### src/rtl/washer_pkg.sv
// Shared definitions for the washer controllers: FSM state encodings,
// default tick counts and small elaboration-time helpers.
package washer_pkg;

  typedef enum logic [1:0] {
    ST_IDLE   = 2'd0,
    ST_GRANT  = 2'd1,
    ST_SETTLE = 2'd2
  } arb_state_e;

  // Washer timing defaults, all in units of the shared tick strobe
  localparam int WASH_TICKS_DEF     = 40;
  localparam int SPIN_TICKS_DEF     = 20;
  localparam int DRAIN_TICKS_DEF    = 10;
  localparam int FILL_GAP_TICKS_DEF = 2;
  localparam int FILL_MAX_TICKS_DEF = 6;

  function automatic int clog2(input int n);
    int r;
    r = 0;
    while ((1 << r) < n) r++;
    return r;
  endfunction

endpackage

### src/rtl/fill_valve_arbiter_rr_pick.sv
// Combinational round-robin picker: first set request at or after ptr, wrapping.
// Shared by the valve arbiter and other single-resource arbiters.
module rr_pick #(
  parameter int N = 4,
  parameter int W = 2
) (
  input  logic [N-1:0] req,
  input  logic [W-1:0] ptr,
  output logic         valid,
  output logic [N-1:0] sel,
  output logic [W-1:0] idx
);

  function automatic logic [W-1:0] slot(input logic [W-1:0] p, input int i);
    return W'((int'(p) + i) % N);
  endfunction

  always_comb begin
    valid = 1'b0;
    sel   = '0;
    idx   = '0;
    for (int i = 0; i < N; i++) begin
      if (!valid && req[slot(ptr, i)]) begin
        valid             = 1'b1;
        sel[slot(ptr, i)] = 1'b1;
        idx               = slot(ptr, i);
      end
    end
  end

endmodule

### src/rtl/fill_valve_arbiter.sv
// Round-robin arbiter for the shared water-inlet valve, with a settle gap between grants.
// Build macro FILL_TIMEOUT_EN: force-release grants held MAX_FILL_TICKS and flag them.
//
// state     | meaning
// ----------+--------------------------------------------------------
// ST_IDLE   | valve closed, arbitrating among unmasked requesters
// ST_GRANT  | one machine holds the valve, counting ticks of fill
// ST_SETTLE | valve closed, waiting GAP_TICKS for line pressure
module fill_valve_arbiter
  import washer_pkg::*;
#(
  parameter  int NUM_REQ        = 4,
  parameter  int GAP_TICKS      = FILL_GAP_TICKS_DEF,
  parameter  int MAX_FILL_TICKS = FILL_MAX_TICKS_DEF,
  parameter  int CNT_W          = 4,
  localparam int ID_W           = clog2(NUM_REQ)
) (
  input  logic               clk,
  input  logic               rst,
  input  logic               tick,
  input  logic [NUM_REQ-1:0] req,
  output logic [NUM_REQ-1:0] gnt,
  output logic [ID_W-1:0]    gnt_id,
  output logic               valve_open,
  output logic               busy,
  output logic [NUM_REQ-1:0] timeout_err
);

  if (CNT_W < clog2(GAP_TICKS + 1) || CNT_W < clog2(MAX_FILL_TICKS + 1)) begin : g_cnt_w_check
    $error("CNT_W too narrow for GAP_TICKS / MAX_FILL_TICKS");
  end

  arb_state_e         state_q, state_d;
  logic [CNT_W-1:0]   cnt_q, cnt_d, cnt_inc;
  logic [ID_W-1:0]    ptr_q, ptr_d, ptr_nxt;
  logic [NUM_REQ-1:0] gnt_d, err_d, req_arb;
  logic [ID_W-1:0]    gnt_id_d;
  logic               release_now;
  logic               pick_valid;
  logic [NUM_REQ-1:0] pick_sel;
  logic [ID_W-1:0]    pick_idx;

  // Timed-out machines stay out of arbitration until they drop req
  assign req_arb = req & ~timeout_err;

  rr_pick #(.N(NUM_REQ), .W(ID_W)) u_pick (
    .req   (req_arb),
    .ptr   (ptr_q),
    .valid (pick_valid),
    .sel   (pick_sel),
    .idx   (pick_idx)
  );

  always_ff @(posedge clk) begin
    if (rst) begin
      state_q     <= ST_IDLE;
      cnt_q       <= '0;
      ptr_q       <= '0;
      gnt         <= '0;
      gnt_id      <= '0;
      valve_open  <= 1'b0;
      busy        <= 1'b0;
      timeout_err <= '0;
    end else begin
      state_q     <= state_d;
      cnt_q       <= cnt_d;
      ptr_q       <= ptr_d;
      gnt         <= gnt_d;
      gnt_id      <= gnt_id_d;
      valve_open  <= |gnt_d;
      busy        <= (state_d != ST_IDLE);
      timeout_err <= err_d;
    end
  end

  always_comb begin
    state_d     = state_q;
    cnt_d       = cnt_q;
    ptr_d       = ptr_q;
    gnt_d       = gnt;
    gnt_id_d    = gnt_id;
    release_now = 1'b0;
    cnt_inc     = (&cnt_q) ? cnt_q : cnt_q + 1'b1;
    ptr_nxt     = (gnt_id == ID_W'(NUM_REQ - 1)) ? '0 : gnt_id + 1'b1;
`ifdef FILL_TIMEOUT_EN
    err_d       = timeout_err & (req | gnt);
`else
    err_d       = '0;
`endif

    case (state_q)
      ST_IDLE: begin
        if (pick_valid) begin
          state_d  = ST_GRANT;
          cnt_d    = '0;
          gnt_d    = pick_sel;
          gnt_id_d = pick_idx;
        end
      end
      ST_GRANT: begin
        // A release in the same cycle as a tick swallows that tick
        release_now = !req[gnt_id];
        if (!release_now && tick) begin
          cnt_d = cnt_inc;
`ifdef FILL_TIMEOUT_EN
          if (cnt_inc == CNT_W'(MAX_FILL_TICKS)) begin
            release_now   = 1'b1;
            err_d[gnt_id] = 1'b1;
          end
`endif
        end
        if (release_now) begin
          state_d  = ST_SETTLE;
          cnt_d    = '0;
          gnt_d    = '0;
          gnt_id_d = '0;
          ptr_d    = ptr_nxt;
        end
      end
      ST_SETTLE: begin
        if (tick) begin
          if (cnt_inc == CNT_W'(GAP_TICKS)) begin
            state_d = ST_IDLE;
            cnt_d   = '0;
          end else begin
            cnt_d = cnt_inc;
          end
        end
      end
      default: begin
        state_d  = ST_IDLE;
        cnt_d    = '0;
        gnt_d    = '0;
        gnt_id_d = '0;
        err_d    = '0;
      end
    endcase
  end

endmodule

### config.mk
export PLATFORM = asap7
export DESIGN_NAME = fill_valve_arbiter
export DESIGN_NICKNAME = d
export VERILOG_FILES = /design/src/rtl/washer_pkg.sv /design/src/rtl/fill_valve_arbiter_rr_pick.sv /design/src/rtl/fill_valve_arbiter.sv
export SDC_FILE = /design/constraint.sdc
export NUM_CORES = 1
export LEC_CHECK = 0
export ABC_AREA = 1
export BUFFER_PORTS_ARGS = -buffer_cell BUFx2_ASAP7_75t_R
export CAP_MARGIN = 10
export CELL_PAD_IN_SITES_DETAIL_PLACEMENT = 1
export CELL_PAD_IN_SITES_GLOBAL_PLACEMENT = 1
export CORE_AREA = 0.8 0.8 7.6 9.2
export CORNER = TC
export DETAILED_ROUTE_END_ITERATION = 7
export DIE_AREA = 0 0 8.4 10
export PLACE_DENSITY_LB_ADDON = 0.1
export SYNTH_ARGS = -nofsm -noshare
export SYNTH_HDL_FRONTEND = slang
export SYNTH_HIERARCHICAL = 1
export SYNTH_MINIMUM_KEEP_SIZE = 0
export SYNTH_SLANG_ARGS = --single-unit
export TNS_END_PERCENT = 30
### constraint.sdc
# times in ps, capacitances in fF
create_clock -name clk -period 640 [get_ports clk]
set_input_delay 96 -clock clk [delete_from_list [all_inputs] [get_ports clk]]
set_output_delay 96 -clock clk [all_outputs]
set_load 5 [all_outputs]
### asap7_excerpts/config.mk
# Excerpt of asap7/config.mk
# The design's config.mk overrides what is set with ?=.
export DONT_USE_CELLS          = *x1p*_ASAP7* *xp*_ASAP7*
export DONT_USE_CELLS          += SDF* ICG*
export PLACE_DENSITY ?= 0.60
export MIN_ROUTING_LAYER       ?= M2
export MIN_CLK_ROUTING_LAYER   ?= M4
export MAX_ROUTING_LAYER       ?= M7
### asap7_excerpts/tech.lef
# Excerpt of asap7/lef/asap7_tech_1x_201209.lef
LAYER M1
  TYPE ROUTING ;
  DIRECTION VERTICAL ;
  PITCH 0.036 ;
  WIDTH 0.018 ;
END M1
LAYER M2
  TYPE ROUTING ;
  DIRECTION HORIZONTAL ;
  WIDTH 0.018 ;
  PITCH 0.045 0.036 ;
END M2
LAYER M3
  TYPE ROUTING ;
  DIRECTION VERTICAL ;
  PITCH 0.036 ;
  WIDTH 0.018 ;
END M3
LAYER M4
  TYPE ROUTING ;
  DIRECTION HORIZONTAL ;
  PITCH 0.048 ;
  WIDTH 0.024 ;
END M4
LAYER M5
  TYPE ROUTING ;
  DIRECTION VERTICAL ;
  PITCH 0.048 ;
  WIDTH 0.024 ;
END M5
LAYER M6
  TYPE ROUTING ;
  DIRECTION HORIZONTAL ;
  PITCH 0.064 ;
  WIDTH 0.032 ;
END M6
LAYER M7
  TYPE ROUTING ;
  DIRECTION VERTICAL ;
  PITCH 0.064 ;
  WIDTH 0.032 ;
  TYPE ROUTING ;
  DIRECTION VERTICAL ;
END M7
# Excerpt of asap7/lef/asap7sc7p5t_28_R_1x_220121a.lef
SITE asap7sc7p5t
  CLASS CORE ;
  SIZE 0.054 BY 0.270 ;
END asap7sc7p5t
### asap7_excerpts/setRC.tcl
# Excerpt of asap7/setRC.tcl
# kohm/um and fF/um, for estimates until the routed wires are extracted.
set_layer_rc -layer M2 -resistance 4.62311E-02 -capacitance 1.84542E-01
set_layer_rc -layer M3 -resistance 3.63251E-02 -capacitance 1.53955E-01
set_layer_rc -layer M4 -resistance 2.03083E-02 -capacitance 1.89434E-01
set_layer_rc -layer M5 -resistance 1.93005E-02 -capacitance 1.71593E-01
set_layer_rc -layer M6 -resistance 1.18619E-02 -capacitance 1.76146E-01
set_layer_rc -layer M7 -resistance 1.25311E-02 -capacitance 1.47030E-01
set_wire_rc -signal -resistance 3.23151E-02 -capacitance 1.73323E-01
set_wire_rc -clock -resistance 5.13971E-02 -capacitance 1.44549E-01
### asap7_excerpts/cells.lib
/* Parts of the Liberty data used for synthesis and timing (excerpt, values as in the source).
   Cells: for some kinds of gate, the type with the most total area after synthesis (run 1). Some
   cells of the worst setup path after layout (run 1) are included. Some of that path's arcs have
   their delay table, in full. Units and nominal conditions, the same in each file, are given once.
   Other cells, attributes and tables are omitted. */
/* asap7/lib/NLDM/asap7sc7p5t_AO_RVT_TT_nldm_211120.lib.gz */
library (asap7sc7p5t_AO_RVT_TT_nldm_211120) {
  delay_model : table_lookup;
  capacitive_load_unit (1,ff);
  leakage_power_unit : "1pW";
  time_unit : "1ps";
  voltage_unit : "1V";
  nom_temperature : 25;
  nom_voltage : 0.7;
  operating_conditions (PVT_0P7V_25C) {
    process : 1;
    temperature : 25;
    voltage : 0.7;
  }
  cell (AOI21x1_ASAP7_75t_R) {
    area : 0.11664;
    leakage_power () {
      value : 126.959;
    }
    pin (Y) {
      direction : output;
      function : "(!A1 * !B) + (!A2 * !B)";
    }
    pin (A1) {
      direction : input;
      capacitance : 1.11252;
    }
    pin (A2) {
      direction : input;
      capacitance : 0.963289;
    }
    pin (B) {
      direction : input;
      capacitance : 1.13437;
    }
  }
}
/* asap7/lib/NLDM/asap7sc7p5t_SEQ_RVT_TT_nldm_220123.lib */
library (asap7sc7p5t_SEQ_RVT_TT_nldm_220123) {
  cell (DFFHQNx1_ASAP7_75t_R) {
    area : 0.2916;
    leakage_power () {
      value : 229.737;
    }
    pin (QN) {
      direction : output;
      function : "IQN";
    }
    pin (CLK) {
      direction : input;
      capacitance : 0.474736;
    }
    pin (D) {
      direction : input;
      capacitance : 0.558822;
    }
    ff (IQN,IQNN) {
      clocked_on : "CLK";
      next_state : "!D";
    }
  }
}
/* asap7/lib/NLDM/asap7sc7p5t_SIMPLE_RVT_TT_nldm_211120.lib.gz */
library (asap7sc7p5t_SIMPLE_RVT_TT_nldm_211120) {
  lu_table_template (delay_template_7x7_x1) {
    variable_1 : input_net_transition;
    variable_2 : total_output_net_capacitance;
  }
  cell (AND2x2_ASAP7_75t_R) {
    area : 0.08748;
    leakage_power () {
      value : 149.786;
    }
    pin (Y) {
      direction : output;
      function : "(A * B)";
      timing () {
        related_pin : "A";
        timing_sense : positive_unate;
        timing_type : combinational;
        cell_fall (delay_template_7x7_x1) {
          index_1 ("5, 10, 20, 40, 80, 160, 320");
          index_2 ("1.44, 2.88, 5.76, 11.52, 23.04, 46.08, 92.16");
          values ( \
            "19.9919, 23.1239, 28.4419, 38.1415, 57.0317, 94.551, 169.473", \
            "21.725, 24.9537, 30.1952, 40.002, 58.8645, 96.4032, 171.287", \
            "25.4196, 28.5315, 33.8085, 43.554, 62.4467, 99.9708, 174.893", \
            "32.0602, 35.2617, 40.5906, 50.3558, 69.2527, 106.786, 181.715", \
            "42.0096, 45.4473, 51.0381, 60.9304, 79.8153, 117.313, 192.227", \
            "56.0245, 59.8294, 65.762, 75.786, 94.7709, 132.358, 207.182", \
            "75.3548, 79.7091, 86.2756, 96.7841, 115.751, 153.2, 228.1" \
          );
        }
      }
    }
    pin (A) {
      direction : input;
      capacitance : 0.483326;
    }
    pin (B) {
      direction : input;
      capacitance : 0.526322;
    }
  }
  cell (NAND3x1_ASAP7_75t_R) {
    area : 0.16038;
    leakage_power () {
      value : 116.986;
    }
    pin (Y) {
      direction : output;
      function : "(!A) + (!B) + (!C)";
    }
    pin (A) {
      direction : input;
      capacitance : 1.29358;
    }
    pin (B) {
      direction : input;
      capacitance : 1.26033;
    }
    pin (C) {
      direction : input;
      capacitance : 1.208;
    }
  }
  cell (NOR2x1_ASAP7_75t_R) {
    area : 0.08748;
    leakage_power () {
      value : 82.0628;
    }
    pin (Y) {
      direction : output;
      function : "(!A * !B)";
      timing () {
        related_pin : "A";
        timing_sense : negative_unate;
        timing_type : combinational;
        cell_fall (delay_template_7x7_x1) {
          index_1 ("5, 10, 20, 40, 80, 160, 320");
          index_2 ("0.72, 1.44, 2.88, 5.76, 11.52, 23.04, 46.08");
          values ( \
            "8.83461, 11.2902, 16.0554, 25.5098, 44.2262, 81.657, 156.35", \
            "10.4794, 12.9493, 17.715, 27.2421, 45.9406, 83.2895, 157.99", \
            "13.661, 16.4268, 21.2972, 30.6636, 49.3392, 86.7716, 161.498", \
            "18.1092, 21.9899, 28.065, 37.7846, 56.781, 93.8669, 168.34", \
            "24.4864, 29.4085, 37.7984, 50.833, 71.2877, 108.57, 182.611", \
            "33.0952, 39.8485, 51.2644, 69.1063, 96.1583, 137.733, 211.773", \
            "45.3213, 54.3711, 69.6452, 93.8672, 130.264, 186.34, 269.013" \
          );
        }
      }
    }
    pin (A) {
      direction : input;
      capacitance : 1.00136;
    }
    pin (B) {
      direction : input;
      capacitance : 1.01718;
    }
  }
}
Word-level counts from Yosys, hierarchy flattened
Index checks and enable logic that the tools add are counted.
{ "totals": {"ff_bits": 16, "inputBits": 7, "output_inout_bits": 12, "elab_cells": 101} }
{ "op_classes": {"add_sub_neg": 5, "n_lt_le_gt_ge": 9, "n_eq_ne": 8, "n_mux": 49, "bitwise": 5, "reduce_logical": 18} }
{ "op_table": {"columns": ["op", "count"], "rows": [
  ["two-way mux 4 bit", 12],
  ["one-hot mux 4 bit (3 select lines)", 2],
  ["two-way mux 2 bit", 11],
  ["less-than comparator 2 x 3 -> 1 bit (second input constant)", 5],
  ["two-way mux 1 bit", 13],
  ["OR 4 bit", 3],
  ["one-hot mux 2 bit (3 select lines)", 2],
  ["binary-select mux 1 bit (select 2 bit)", 5],
  ["demux 1 bit (select 2 bit)", 4],
  ["greater-or-equal comparator 2 x 1 -> 1 bit (second input constant)", 4],
  ["logical AND 1 bit", 8],
  ["inequality test 2 bit (second input constant)", 3],
  ["AND reduction 3 bit", 2],
  ["adder 2 x 1 -> 2 bit (second input constant)", 2],
  ["adder 2 bit (second input constant)", 2],
  ["adder 4 x 1 -> 4 bit (second input constant)", 1],
  ["equality test 2 bit (second input constant)", 2],
  ["equality test 4 x 2 -> 1 bit (second input constant)", 1],
  ["AND reduction 4 bit", 1],
  ["OR reduction 4 bit", 1],
  ["zero test 1 bit", 3],
  ["inequality test 3 bit (second input constant)", 1],
  ["equality test 2 x 1 -> 1 bit (second input constant)", 1],
  ["zero test 2 bit", 1],
  ["other kinds (3)", 4]
]} }

Logic depth before layout (Yosys ltp)
Gate-level depths: netlist (run 1).
{ "depth": {"depth_word": 15, "ltp_mapped": 16, "mapped_depth_nobuf": 15} }

Hierarchy
The synthesis (run 1) kept the hierarchy.
{ "modules_own_cells": {"columns": ["mod", "instances", "cells_per_inst", "area_each_um2", "seq_area_each_um2"], "rows": [
  ["fill_valve_arbiter", 1, 125, 15.309, 4.666],
  ["rr_pick", 1, 77, 8.763, 0.000]
]} }

Worst setup path after synthesis (run 1)
No wires, ideal clock.
{ "synth_path": {"kind": "input to register", "startpoint": "in req[0]", "endpoint": "reg valve_open", "arrival_ps": 372.8, "t_required_ps": 618.5, "setup_slack_ps": 245.7, "path_stages": 14, "cell_sequence": "INVx1 -> NOR2x1 -> NOR2x1 -> NAND2x1 -> AOI21x1 -> INVx2 -> OR2x2 -> INVx1 -> AND3x2 -> INVx2 -> AND2x2 -> AOI21x1 -> NOR2x1 -> AOI21x1"} }
{ "synth_between": {"elab_chain_cells": 15, "elab_cells_between_ends": 31, "cone_classes": "mux: 21; bitwise: 3; reduce/logical: 7"} }
{ "synth_rtl": {"columns": ["item", "line", "text"], "rows": [
  ["from (decl)", "fill_valve_arbiter.sv:21", "input logic [NUM_REQ-1:0] req,"],
  ["binary-select mux 1 bit (select 2 bit)", "fill_valve_arbiter_rr_pick.sv:23", "if (!valid && req[slot(ptr, i)]) begin"],
  ["two-way mux 1 bit (implied by the code)", "fill_valve_arbiter_rr_pick.sv:23", null],
  ["two-way mux 1 bit", "fill_valve_arbiter_rr_pick.sv:23", null],
  ["zero test 1 bit", "fill_valve_arbiter_rr_pick.sv:23", null],
  ["logical AND 1 bit", "fill_valve_arbiter_rr_pick.sv:23", null],
  ["two-way mux 1 bit", "fill_valve_arbiter_rr_pick.sv:23", null],
  ["zero test 1 bit", "fill_valve_arbiter_rr_pick.sv:23", null],
  ["logical AND 1 bit", "fill_valve_arbiter_rr_pick.sv:23", null],
  ["two-way mux 1 bit", "fill_valve_arbiter_rr_pick.sv:23", null],
  ["zero test 1 bit", "fill_valve_arbiter_rr_pick.sv:23", null],
  ["logical AND 1 bit", "fill_valve_arbiter_rr_pick.sv:23", null],
  ["two-way mux 1 bit (*)", "fill_valve_arbiter_rr_pick.sv:23", null],
  ["named net pick_valid", "fill_valve_arbiter.sv:39", "logic pick_valid;"],
  ["two-way mux 4 bit (*)", "fill_valve_arbiter.sv:93", "if (pick_valid) begin"],
  ["one-hot mux 4 bit (3 select lines) (*)", "fill_valve_arbiter.sv:91", "case (state_q)"],
  ["OR reduction 4 bit (*)", "fill_valve_arbiter.sv:70", "valve_open <= |gnt_d;"],
  ["to (signal assigned)", "fill_valve_arbiter.sv:70", null],
  ["to (decl)", "fill_valve_arbiter.sv:24", "output logic valve_open,"]
]} }
The timed path passes the listed nets; every way through them passes the cells marked *. The select of a mux whose other input is x is not followed.
A chain may end at the register's enable or synchronous reset.

Worst setup path in the final report (run 1)
{ "layout_path": {"startpoint": "reg ptr_q[0]", "endpoint": "reg valve_open"} }
{ "layout_between": {"elab_chain_cells": 15, "elab_cells_between_ends": 51, "cone_classes": "add/sub: 3; order compare: 8; mux: 26; bitwise: 3; reduce/logical: 11"} }
{ "layout_rtl": {"columns": ["item", "line", "text"], "rows": [
  ["from (decl)", "fill_valve_arbiter.sv:35", "logic [ID_W-1:0] ptr_q, ptr_d, ptr_nxt;"],
  ["from (signal assigned)", "fill_valve_arbiter.sv:67", "ptr_q <= ptr_d;"],
  ["branches (longest 11 deep; another with adder 2 x 1 -> 2 bit)", null, null],
  ["two-way mux 1 bit (*)", "fill_valve_arbiter_rr_pick.sv:23", null],
  ["named net pick_valid", "fill_valve_arbiter.sv:39", null],
  ["two-way mux 4 bit (*)", "fill_valve_arbiter.sv:93", null],
  ["one-hot mux 4 bit (3 select lines) (*)", "fill_valve_arbiter.sv:91", null],
  ["OR reduction 4 bit (*)", "fill_valve_arbiter.sv:70", null]
]} }
Mark *: on every way through the listed nets, which the timed path passes. The select of a mux whose other input is x is not followed.

Use of the excerpt's cells after synthesis (run 1)
{ "synth_cell_usage": {"columns": ["cell_type", "count", "area_um2"], "rows": [
  ["DFFHQNx1", 16, 4.666],
  ["NAND3x1", 17, 2.726],
  ["NOR2x1", 26, 2.274],
  ["AOI21x1", 19, 2.216],
  ["AND2x2", 17, 1.487],
  ["other types (28)", 107, 10.702],
  ["all cells", 202, 24.072]
]} }

Worst setup path after layout (run 1), arc by arc
Extracted parasitics: loads include the wires, and delays are computed at the effective capacitance, not at the whole load.
{ "layout_launch": {"kind": "register to register", "launch_clk_at_ps": 44.1} }
{ "layout_path_arcs": {"columns": ["cell_type", "arc", "edge_in_out", "input_wire_delay_ps", "input_transition_ps", "load_cap_fF", "cell_delay_ps", "out_arrival_ps"], "rows": [
  ["DFFHQNx1", "CLK to QN", "rise to fall", 0.0, 28.6, 1.89, 60.6, 104.7],
  ["INVx1", "A to Y", "fall to rise", 0.1, 28.7, 19.86, 89.3, 194.1],
  ["INVx4", "A to Y", "rise to fall", 3.9, 187.0, 9.57, 40.6, 238.6],
  ["NOR2x1", "B to Y", "fall to rise", 0.6, 55.3, 2.11, 26.5, 265.8],
  ["OAI21x1", "A2 to Y", "rise to fall", 0.1, 33.4, 3.73, 23.0, 288.9],
  ["AOI21x1", "A1 to Y", "fall to rise", 0.5, 36.9, 8.14, 46.8, 336.2],
  ["INVx2", "A to Y", "rise to fall", 0.7, 80.4, 1.72, 17.7, 354.5],
  ["OR2x2", "B to Y", "fall to fall", 0.2, 21.3, 1.69, 28.3, 383.0],
  ["INVx1", "A to Y", "fall to rise", 0.1, 13.0, 0.61, 9.1, 392.1],
  ["AND3x2", "A to Y", "rise to rise", 0.0, 9.6, 4.48, 36.2, 428.3],
  ["INVx2", "A to Y", "rise to fall", 0.3, 28.9, 9.34, 26.7, 455.4],
  ["AND2x2", "A to Y", "fall to fall", 0.7, 38.1, 1.15, 30.8, 486.8],
  ["AOI21x1", "A1 to Y", "fall to rise", 0.1, 9.7, 1.75, 15.1, 502.0],
  ["NOR2x1", "A to Y", "rise to fall", 0.1, 30.5, 1.26, 18.5, 520.6],
  ["AOI21x1", "A1 to Y", "fall to rise", 0.1, 18.5, 0.70, 12.7, 533.4]
]} }
{ "layout_capture": {"arrival_ps": 533.5, "t_required_ps": 671.4, "setup_slack_ps": 137.9} }

==> metrics, run 1 <==
CP required=around 670 ps; GPL Wtd Cong=approximately 0.57; area delta synth->final=8.30%; post-route DRC violation count=0; Slew Limit Fails=0; Yosys top cell by area=DFFHQNx1; DP HPWL=between 300 and 400 um; CTS tree=built; CP delay by family, top=buffers and inverters; Root Buffer=BUFx2; Post-CTS Setup Inserts=0; DP Area=roughly 26 um^2; critical path's slowest cell=INVx1; Initial Util=42.6%; most frequent cells in the layout=NOR2x1, NAND2x1, INVx1, AOI21x1; pwr/cell area=between 10000 and 15000 nW/um^2; Leakage=approximately 0.021 uW; vias in the first global route=approximately 1600; CP Class=reg2reg; Syn Inst Count=about 200; Ys Warns=33; vias=about 1500; Final Cell Area=between 20 and 30 um^2; fraction of registers with async set or reset after synthesis=0%; diodes inserted=0; Sink Count=16; Slew HR=41.6%; Synth Register Bits=16; share of the synthesized area in the top cell type=between 15 and 20%; Port Buffers=14; WP data arrival=~530 ps; die area=84.0 um^2; I/O Pins=19; iteration count of the initial detailed-routing pass=2; Final min period=502 ps; run status=finished, final reports clean; CP Launch Type=flip-flop; synth top area cells=DFFHQNx1, NAND3x1, NAND2x1; Max-cap violations=0; initial DRC count=2; final cycle utilization of the critical path=just under 80%; crit-path cells=INVx1 > INVx4 > NOR2x1 > OAI21x1 > AOI21x1 > INVx2 > OR2x2 > INVx1 > AND3x2 > INVx2 > AND2x2 > AOI21x1 > NOR2x1 > AOI21x1; post-CTS resize count=0; Hold Vio Cnt, Final=0; Filler cells=between 400 and 500; M4 WL=roughly 11 um; M3 wire len=around 240 um; Clock Latency Late Sink=around 45 ps; Setup Total Neg Slack=0 ps; register area share after synthesis=between 15 and 20%; Die H=roughly 10 um; DRT M2 WL=between 100 and 150 um; H-tree depth=1; fin nets=about 220; Routed Antenna Nets=0; first-pass GRT wire length=a little over 700 um; CP peak stage delay=between 80 and 90 ps; Final Util=46.1%; fmax=about 2.0 GHz; CP max FO=16; CTS Buf Count=3; Core Area=56.5 um^2; num rows=31; CTS Buffer Depth=2; layout cell share with drive strength beyond 1=30.4%; total wire length=approximately 420 um; RSZ-0062 raised after global routing=false; Via density=5.42; FF/Latch Area=roughly 4.7 um^2; largest net degree at the start of global routing=17; Hold Path Class=reg2reg; Die Wd=8.40 um; mean post-synth cell area=between 0.1 and 0.15 um^2; peak supply drop=around 1.4 mV; DR top layer=M5; Top FF cell, synth=DFFHQNx1; total track usage=6.77%; CTS Hold Buffers Added=0; Worst setup EP type=flip-flop; multi-input logic area=16.5 um^2; synth unique cells=33; clk slew on worst S/H paths=around 29 ps; worst slew pin tran=~190 ps; post-synthesis cell area=24.1 um^2; cell mode on critical path=AOI21x1; final setup fails=0; Wirelength per Cell=between 1.5 and 2 um; Worst Skew=approximately 3.3 ps; Worst Path Buf+Inv=5; total gr overflow=0
worst paths after layout:
path | slack [ps] | from | cells after the start | to
max | 138 | ptr_q[0]$_SDFFE_PP0P_ | 14 | valve_open$_SDFF_PP0_
min | 59 | cnt_q[3]$_SDFFE_PP0P_ | 1 | cnt_q[3]$_SDFFE_PP0P_
max reg2reg | 138 | ptr_q[0]$_SDFFE_PP0P_ | 14 | valve_open$_SDFF_PP0_
min reg2reg | 59 | cnt_q[3]$_SDFFE_PP0P_ | 1 | cnt_q[3]$_SDFFE_PP0P_
layout make-up:
cell class	count	area share [%]
clock buffer	4	1.29
inverter	29	5.93
multi-input combinational	147	63.4
sequential	16	17.9
tap	62	6.94
tie	4	0.671
timing repair buffer	14	3.91
synth_stat cells, types with 2 or more instances:
cell type / count
AO21x1: 2
BUFx2: 5
NAND2x1: 26
AOI21x1: 19
AND3x1: 2
XOR2x2: 3
OAI21x1: 11
NOR2x1: 26
INVx1: 19
NAND2x2: 4
AND2x2: 17
OAI22x1: 3
BUFx12f: 3
INVx2: 7
OA211x2: 2
DFFHQNx1: 16
NAND3x1: 17
NOR2x2: 5
worst register-to-register path: stages, from the launching register on:
cell      delay [ps]
DFFHQNx1          61
INVx1             89
INVx4             44
NOR2x1            27
OAI21x1           23
AOI21x1           47
INVx2             18
OR2x2             28
INVx1              9
AND3x2            36
INVx2             27
AND2x2            31
AOI21x1           15
NOR2x1            19
AOI21x1           13
through the flow:
stage | hold WS (ps) | setup slack (ps) | power, uW | std cells
3_5_place_dp | 60.6 | 139 | 263 | 272
4_1_cts | 60.1 | 138 | 279 | 276
5_1_grt | 62.1 | 117 | 290 | 276
6_report | 58.9 | 138 | 276 | 276
2_1_floorplan | 56.6 | 246 | 250 | 205
3_3_place_gp | 59.7 | 152 | 260 | 272
metal layers:
layer	global-route usage (%)	vias up
M7	0	-
M6	0	0
M5	2.29	0
M4	1.02	16
M3	16.5	33
M2	12.3	793
M1	-	653
flip-flops by register name, summed over array words and instances (netlist names):
signal      flops
busy            1
cnt_q           4
gnt             4
gnt_id          2
ptr_q           2
state_q         2
valve_open      1
where the power goes:
part           switching, uW  total (uW)  internal (uW)
Clock                   9.66        17.3           7.68
Sequential              9.68        56.1           46.4
Combinational            131         202           71.6
Total                    150         276            126
cell families after synthesis:
logic type,synth area share [%]
AO/OA/AOI/OAI,19.9
XOR/XNOR,3.45
buffers and inverters,11.8
flip-flops,19.4
other,0.182
AND/OR/NAND/NOR,45.3
No activity file was read; power rests on OpenSTA's default activity.
==> inputs of run 2 (changes only) <==
--- a/config.mk
+++ b/config.mk
@@ -10,10 +10,10 @@
 export CAP_MARGIN = 10
 export CELL_PAD_IN_SITES_DETAIL_PLACEMENT = 1
 export CELL_PAD_IN_SITES_GLOBAL_PLACEMENT = 1
-export CORE_AREA = 0.8 0.8 7.6 9.2
+export CORE_AREA = 0.8 0.8 7.9 9.4
 export CORNER = TC
 export DETAILED_ROUTE_END_ITERATION = 7
-export DIE_AREA = 0 0 8.4 10
+export DIE_AREA = 0 0 8.7 10.2
 export PLACE_DENSITY_LB_ADDON = 0.1
 export SYNTH_ARGS = -nofsm -noshare
 export SYNTH_HDL_FRONTEND = slang
==> constraint.sdc (replaced) <==
# times in ps, capacitances in fF
create_clock -name clk -period 414 [get_ports clk]
set_input_delay 62.1 -clock clk [delete_from_list [all_inputs] [get_ports clk]]
set_output_delay 62.1 -clock clk [all_outputs]
set_load 5 [all_outputs]
==> metrics, run 2 (synthesized netlist as in run 1, its figures left out) <==
run status=finished, final reports clean (unchanged); total track usage=6.51% (was 6.77%); WP data arrival=421 ps (was 533 ps); largest net degree at the start of global routing=17 (unchanged); Slew Limit Fails=0 (unchanged); area delta synth->final=12.6% (was 8.30%); H-tree depth=1 (unchanged); Hold Vio Cnt, Final=0 (unchanged); DP Area=26.1 um^2 (was 25.7 um^2); CTS Buffer Depth=2 (unchanged); first-pass GRT wire length=740 um (was 710 um); total wire length=434 um (was 416 um); Core Area=59.2 um^2 (was 56.5 um^2); Port Buffers=14 (unchanged); CP max FO=14 (was 16); CP peak stage delay=59 ps (was 89 ps); Sink Count=16 (unchanged); fmax=2.57 GHz (was 1.99 GHz); vias in the first global route=1631 (was 1564); iteration count of the initial detailed-routing pass=3 (was 2); RSZ-0062 raised after global routing=false (unchanged); initial DRC count=7 (was 2); CP required=445 ps (was 671 ps); fin worst setup slack=24.3 ps (was 138 ps); clk slew on worst S/H paths=32 ps (was 29 ps); CTS tree=built (unchanged); cell mode on critical path=NOR2x1 (was AOI21x1); num rows=31 (unchanged); worst slew pin tran=108 ps (was 187 ps); Wirelength per Cell=1.51 um (about the same); Min-Delay Startpoint=rst (was cnt_q[3]$_SDFFE_PP0P_); peak supply drop=2.35 mV (was 1.39 mV); DP HPWL=379 um (was 383 um); Die Wd=8.70 um (was 8.40 um); Top Registers=cnt_q x4, gnt x4 (unchanged); M4 WL=11 um (unchanged); CTS Buf Count=3 (unchanged); pre-CTS setup slack=13.8 ps (was 139 ps); critical path's slowest cell=DFFHQNx1 (was INVx1); fin nets=233 (was 222); Reg2Reg Depth=15 (was 14); R2R Path End=valve_open$_SDFF_PP0_ (unchanged); Die H=10.2 um (was 10 um); Root Buffer=BUFx2 (unchanged); Routed Antenna Nets=0 (unchanged); Clock Latency Late Sink=46 ps (was 45 ps); post-route DRC violation count=0 (unchanged); reg2reg start=ptr_q[0]$_SDFFE_PP0P_ (unchanged); Worst Skew=4.60 ps (was 3.31 ps); CP Class=reg2reg (unchanged); diodes inserted=0 (unchanged); layout cell share with drive strength beyond 1=33.8% (was 30.4%); Slew HR=66.1% (was 41.6%); total gr overflow=0 (unchanged); CP Launch Type=flip-flop (unchanged); Hold Crit Depth=2 (was 1); Via density=5.45 (was 5.42); DRT M2 WL=161 um (was 146 um); Initial Util=40.7% (was 42.6%); Final Cell Area=27.1 um^2 (was 26.1 um^2); Reg2Reg Setup Slack=24 ps (was 138 ps); CTS Hold Buffers Added=0 (unchanged); Filler cells=431 (was 407); Worst Hold End=cnt_q[1]$_SDFFE_PP0P_ (was cnt_q[3]$_SDFFE_PP0P_); pwr/cell area=16500 nW/um^2 (was 10600 nW/um^2); Max-cap violations=0 (unchanged); Final min period=390 ps (was 502 ps); GPL Wtd Cong=0.537 (was 0.570); crit-path cells=INVx1 > BUFx6f > INVx4 > NOR2x1 > NOR2x1 > NAND2x1 > OAI21x1 > OR2x2 > INVx1 > AND3x2 > INVx3 > AND2x2 > AOI21x1 > NOR2x1 > AOI21x1 (was INVx1 > INVx4 > NOR2x1 > OAI21x1 > AOI21x1 > INVx2 > OR2x2 > INVx1 > AND3x2 > INVx2 > AND2x2 > AOI21x1 > NOR2x1 > AOI21x1); Worst setup EP type=flip-flop (unchanged); final cycle utilization of the critical path=94.1% (was 78.5%); Hold Path Class=in2reg (was reg2reg); M3 wire len=249 um (was 244 um); Setup Total Neg Slack=0 ps (unchanged); most frequent cells in the layout=NOR2x1, NAND2x1, INVx1, AOI21x1 (unchanged); I/O Pins=19 (unchanged); final setup fails=0 (unchanged); die area=88.7 um^2 (was 84.0 um^2); vias=1564 (was 1495); Leakage=0.0224 uW (was 0.0205 uW)
run 2: layout make-up:
type	instances	area [um^2]	area share [%]
clock buffer	4	0.335	1.24
sequential	16	4.67	17.2
tap	62	1.81	6.67
inverter	29	1.56	5.76
multi-input combinational	147	16.5	60.9
tie	4	0.175	0.646
timing repair buffer	25	2.04	7.53
run 2: per-stage QoR:
step | cells | hold slack [ps] | power, uW | utilization [%]
floorplan | 205 | 56.6 | 387 | -
global placement | 276 | 60.9 | 410 | 44.2
detailed placement | 276 | 62.6 | 414 | 44.2
CTS | 280 | 44.0 | 440 | 44.7
global route | 287 | 43.8 | 469 | 45.8
finish | 287 | 43.9 | 447 | 45.8
run 2: power by group:
part | switching [uW] | internal, uW | leakage, uW
Sequential | 15.0 | 71.8 | 0.00356
Clock | 15.6 | 11.9 | 0.000341
Combinational | 207 | 126 | 0.0185
Total | 237 | 210 | 0.0224
run 2: timing repair:
| action | in CTS | in global routing |
|---|---|---|
| endpoints found under the setup margin | 0 | 4 |
| gates resized for setup | 0 | 1 |
| setup buffers | 0 | 7 |
run 2: layer usage:
metal  up-vias  share of wire, %  global-route usage [%]
M7           -                 0                       0
M1         674                 -                       -
M4          12               2.5                   0.965
M3          35                57                    15.3
M2         843                37                    12.6
M5           0               2.5                    2.37
M6           0                 0                       0
run 2: worst max-delay path, delay by kind of cell (launching register included):
| family | cells | cell delay [ps] |
|---|---|---|
| simple gates | 7 | 171 |
| flops | 1 | 59 |
| compound gates | 3 | 46 |
| buf+inv | 5 | 93 |
run 2: worst max path at each step:
stage               depth (start not counted)               endpoint             startpoint  slack (ps)
floorplan                                  14  valve_open$_SDFF_PP0_  ptr_q[0]$_SDFFE_PP0P_          20
global placement                           15  valve_open$_SDFF_PP0_  ptr_q[0]$_SDFFE_PP0P_          24
detailed placement                         15  valve_open$_SDFF_PP0_  ptr_q[0]$_SDFFE_PP0P_          14
CTS                                        15  valve_open$_SDFF_PP0_  ptr_q[0]$_SDFFE_PP0P_           9
global route                               15  valve_open$_SDFF_PP0_  ptr_q[0]$_SDFFE_PP0P_           3
finish                                     15  valve_open$_SDFF_PP0_  ptr_q[0]$_SDFFE_PP0P_          24
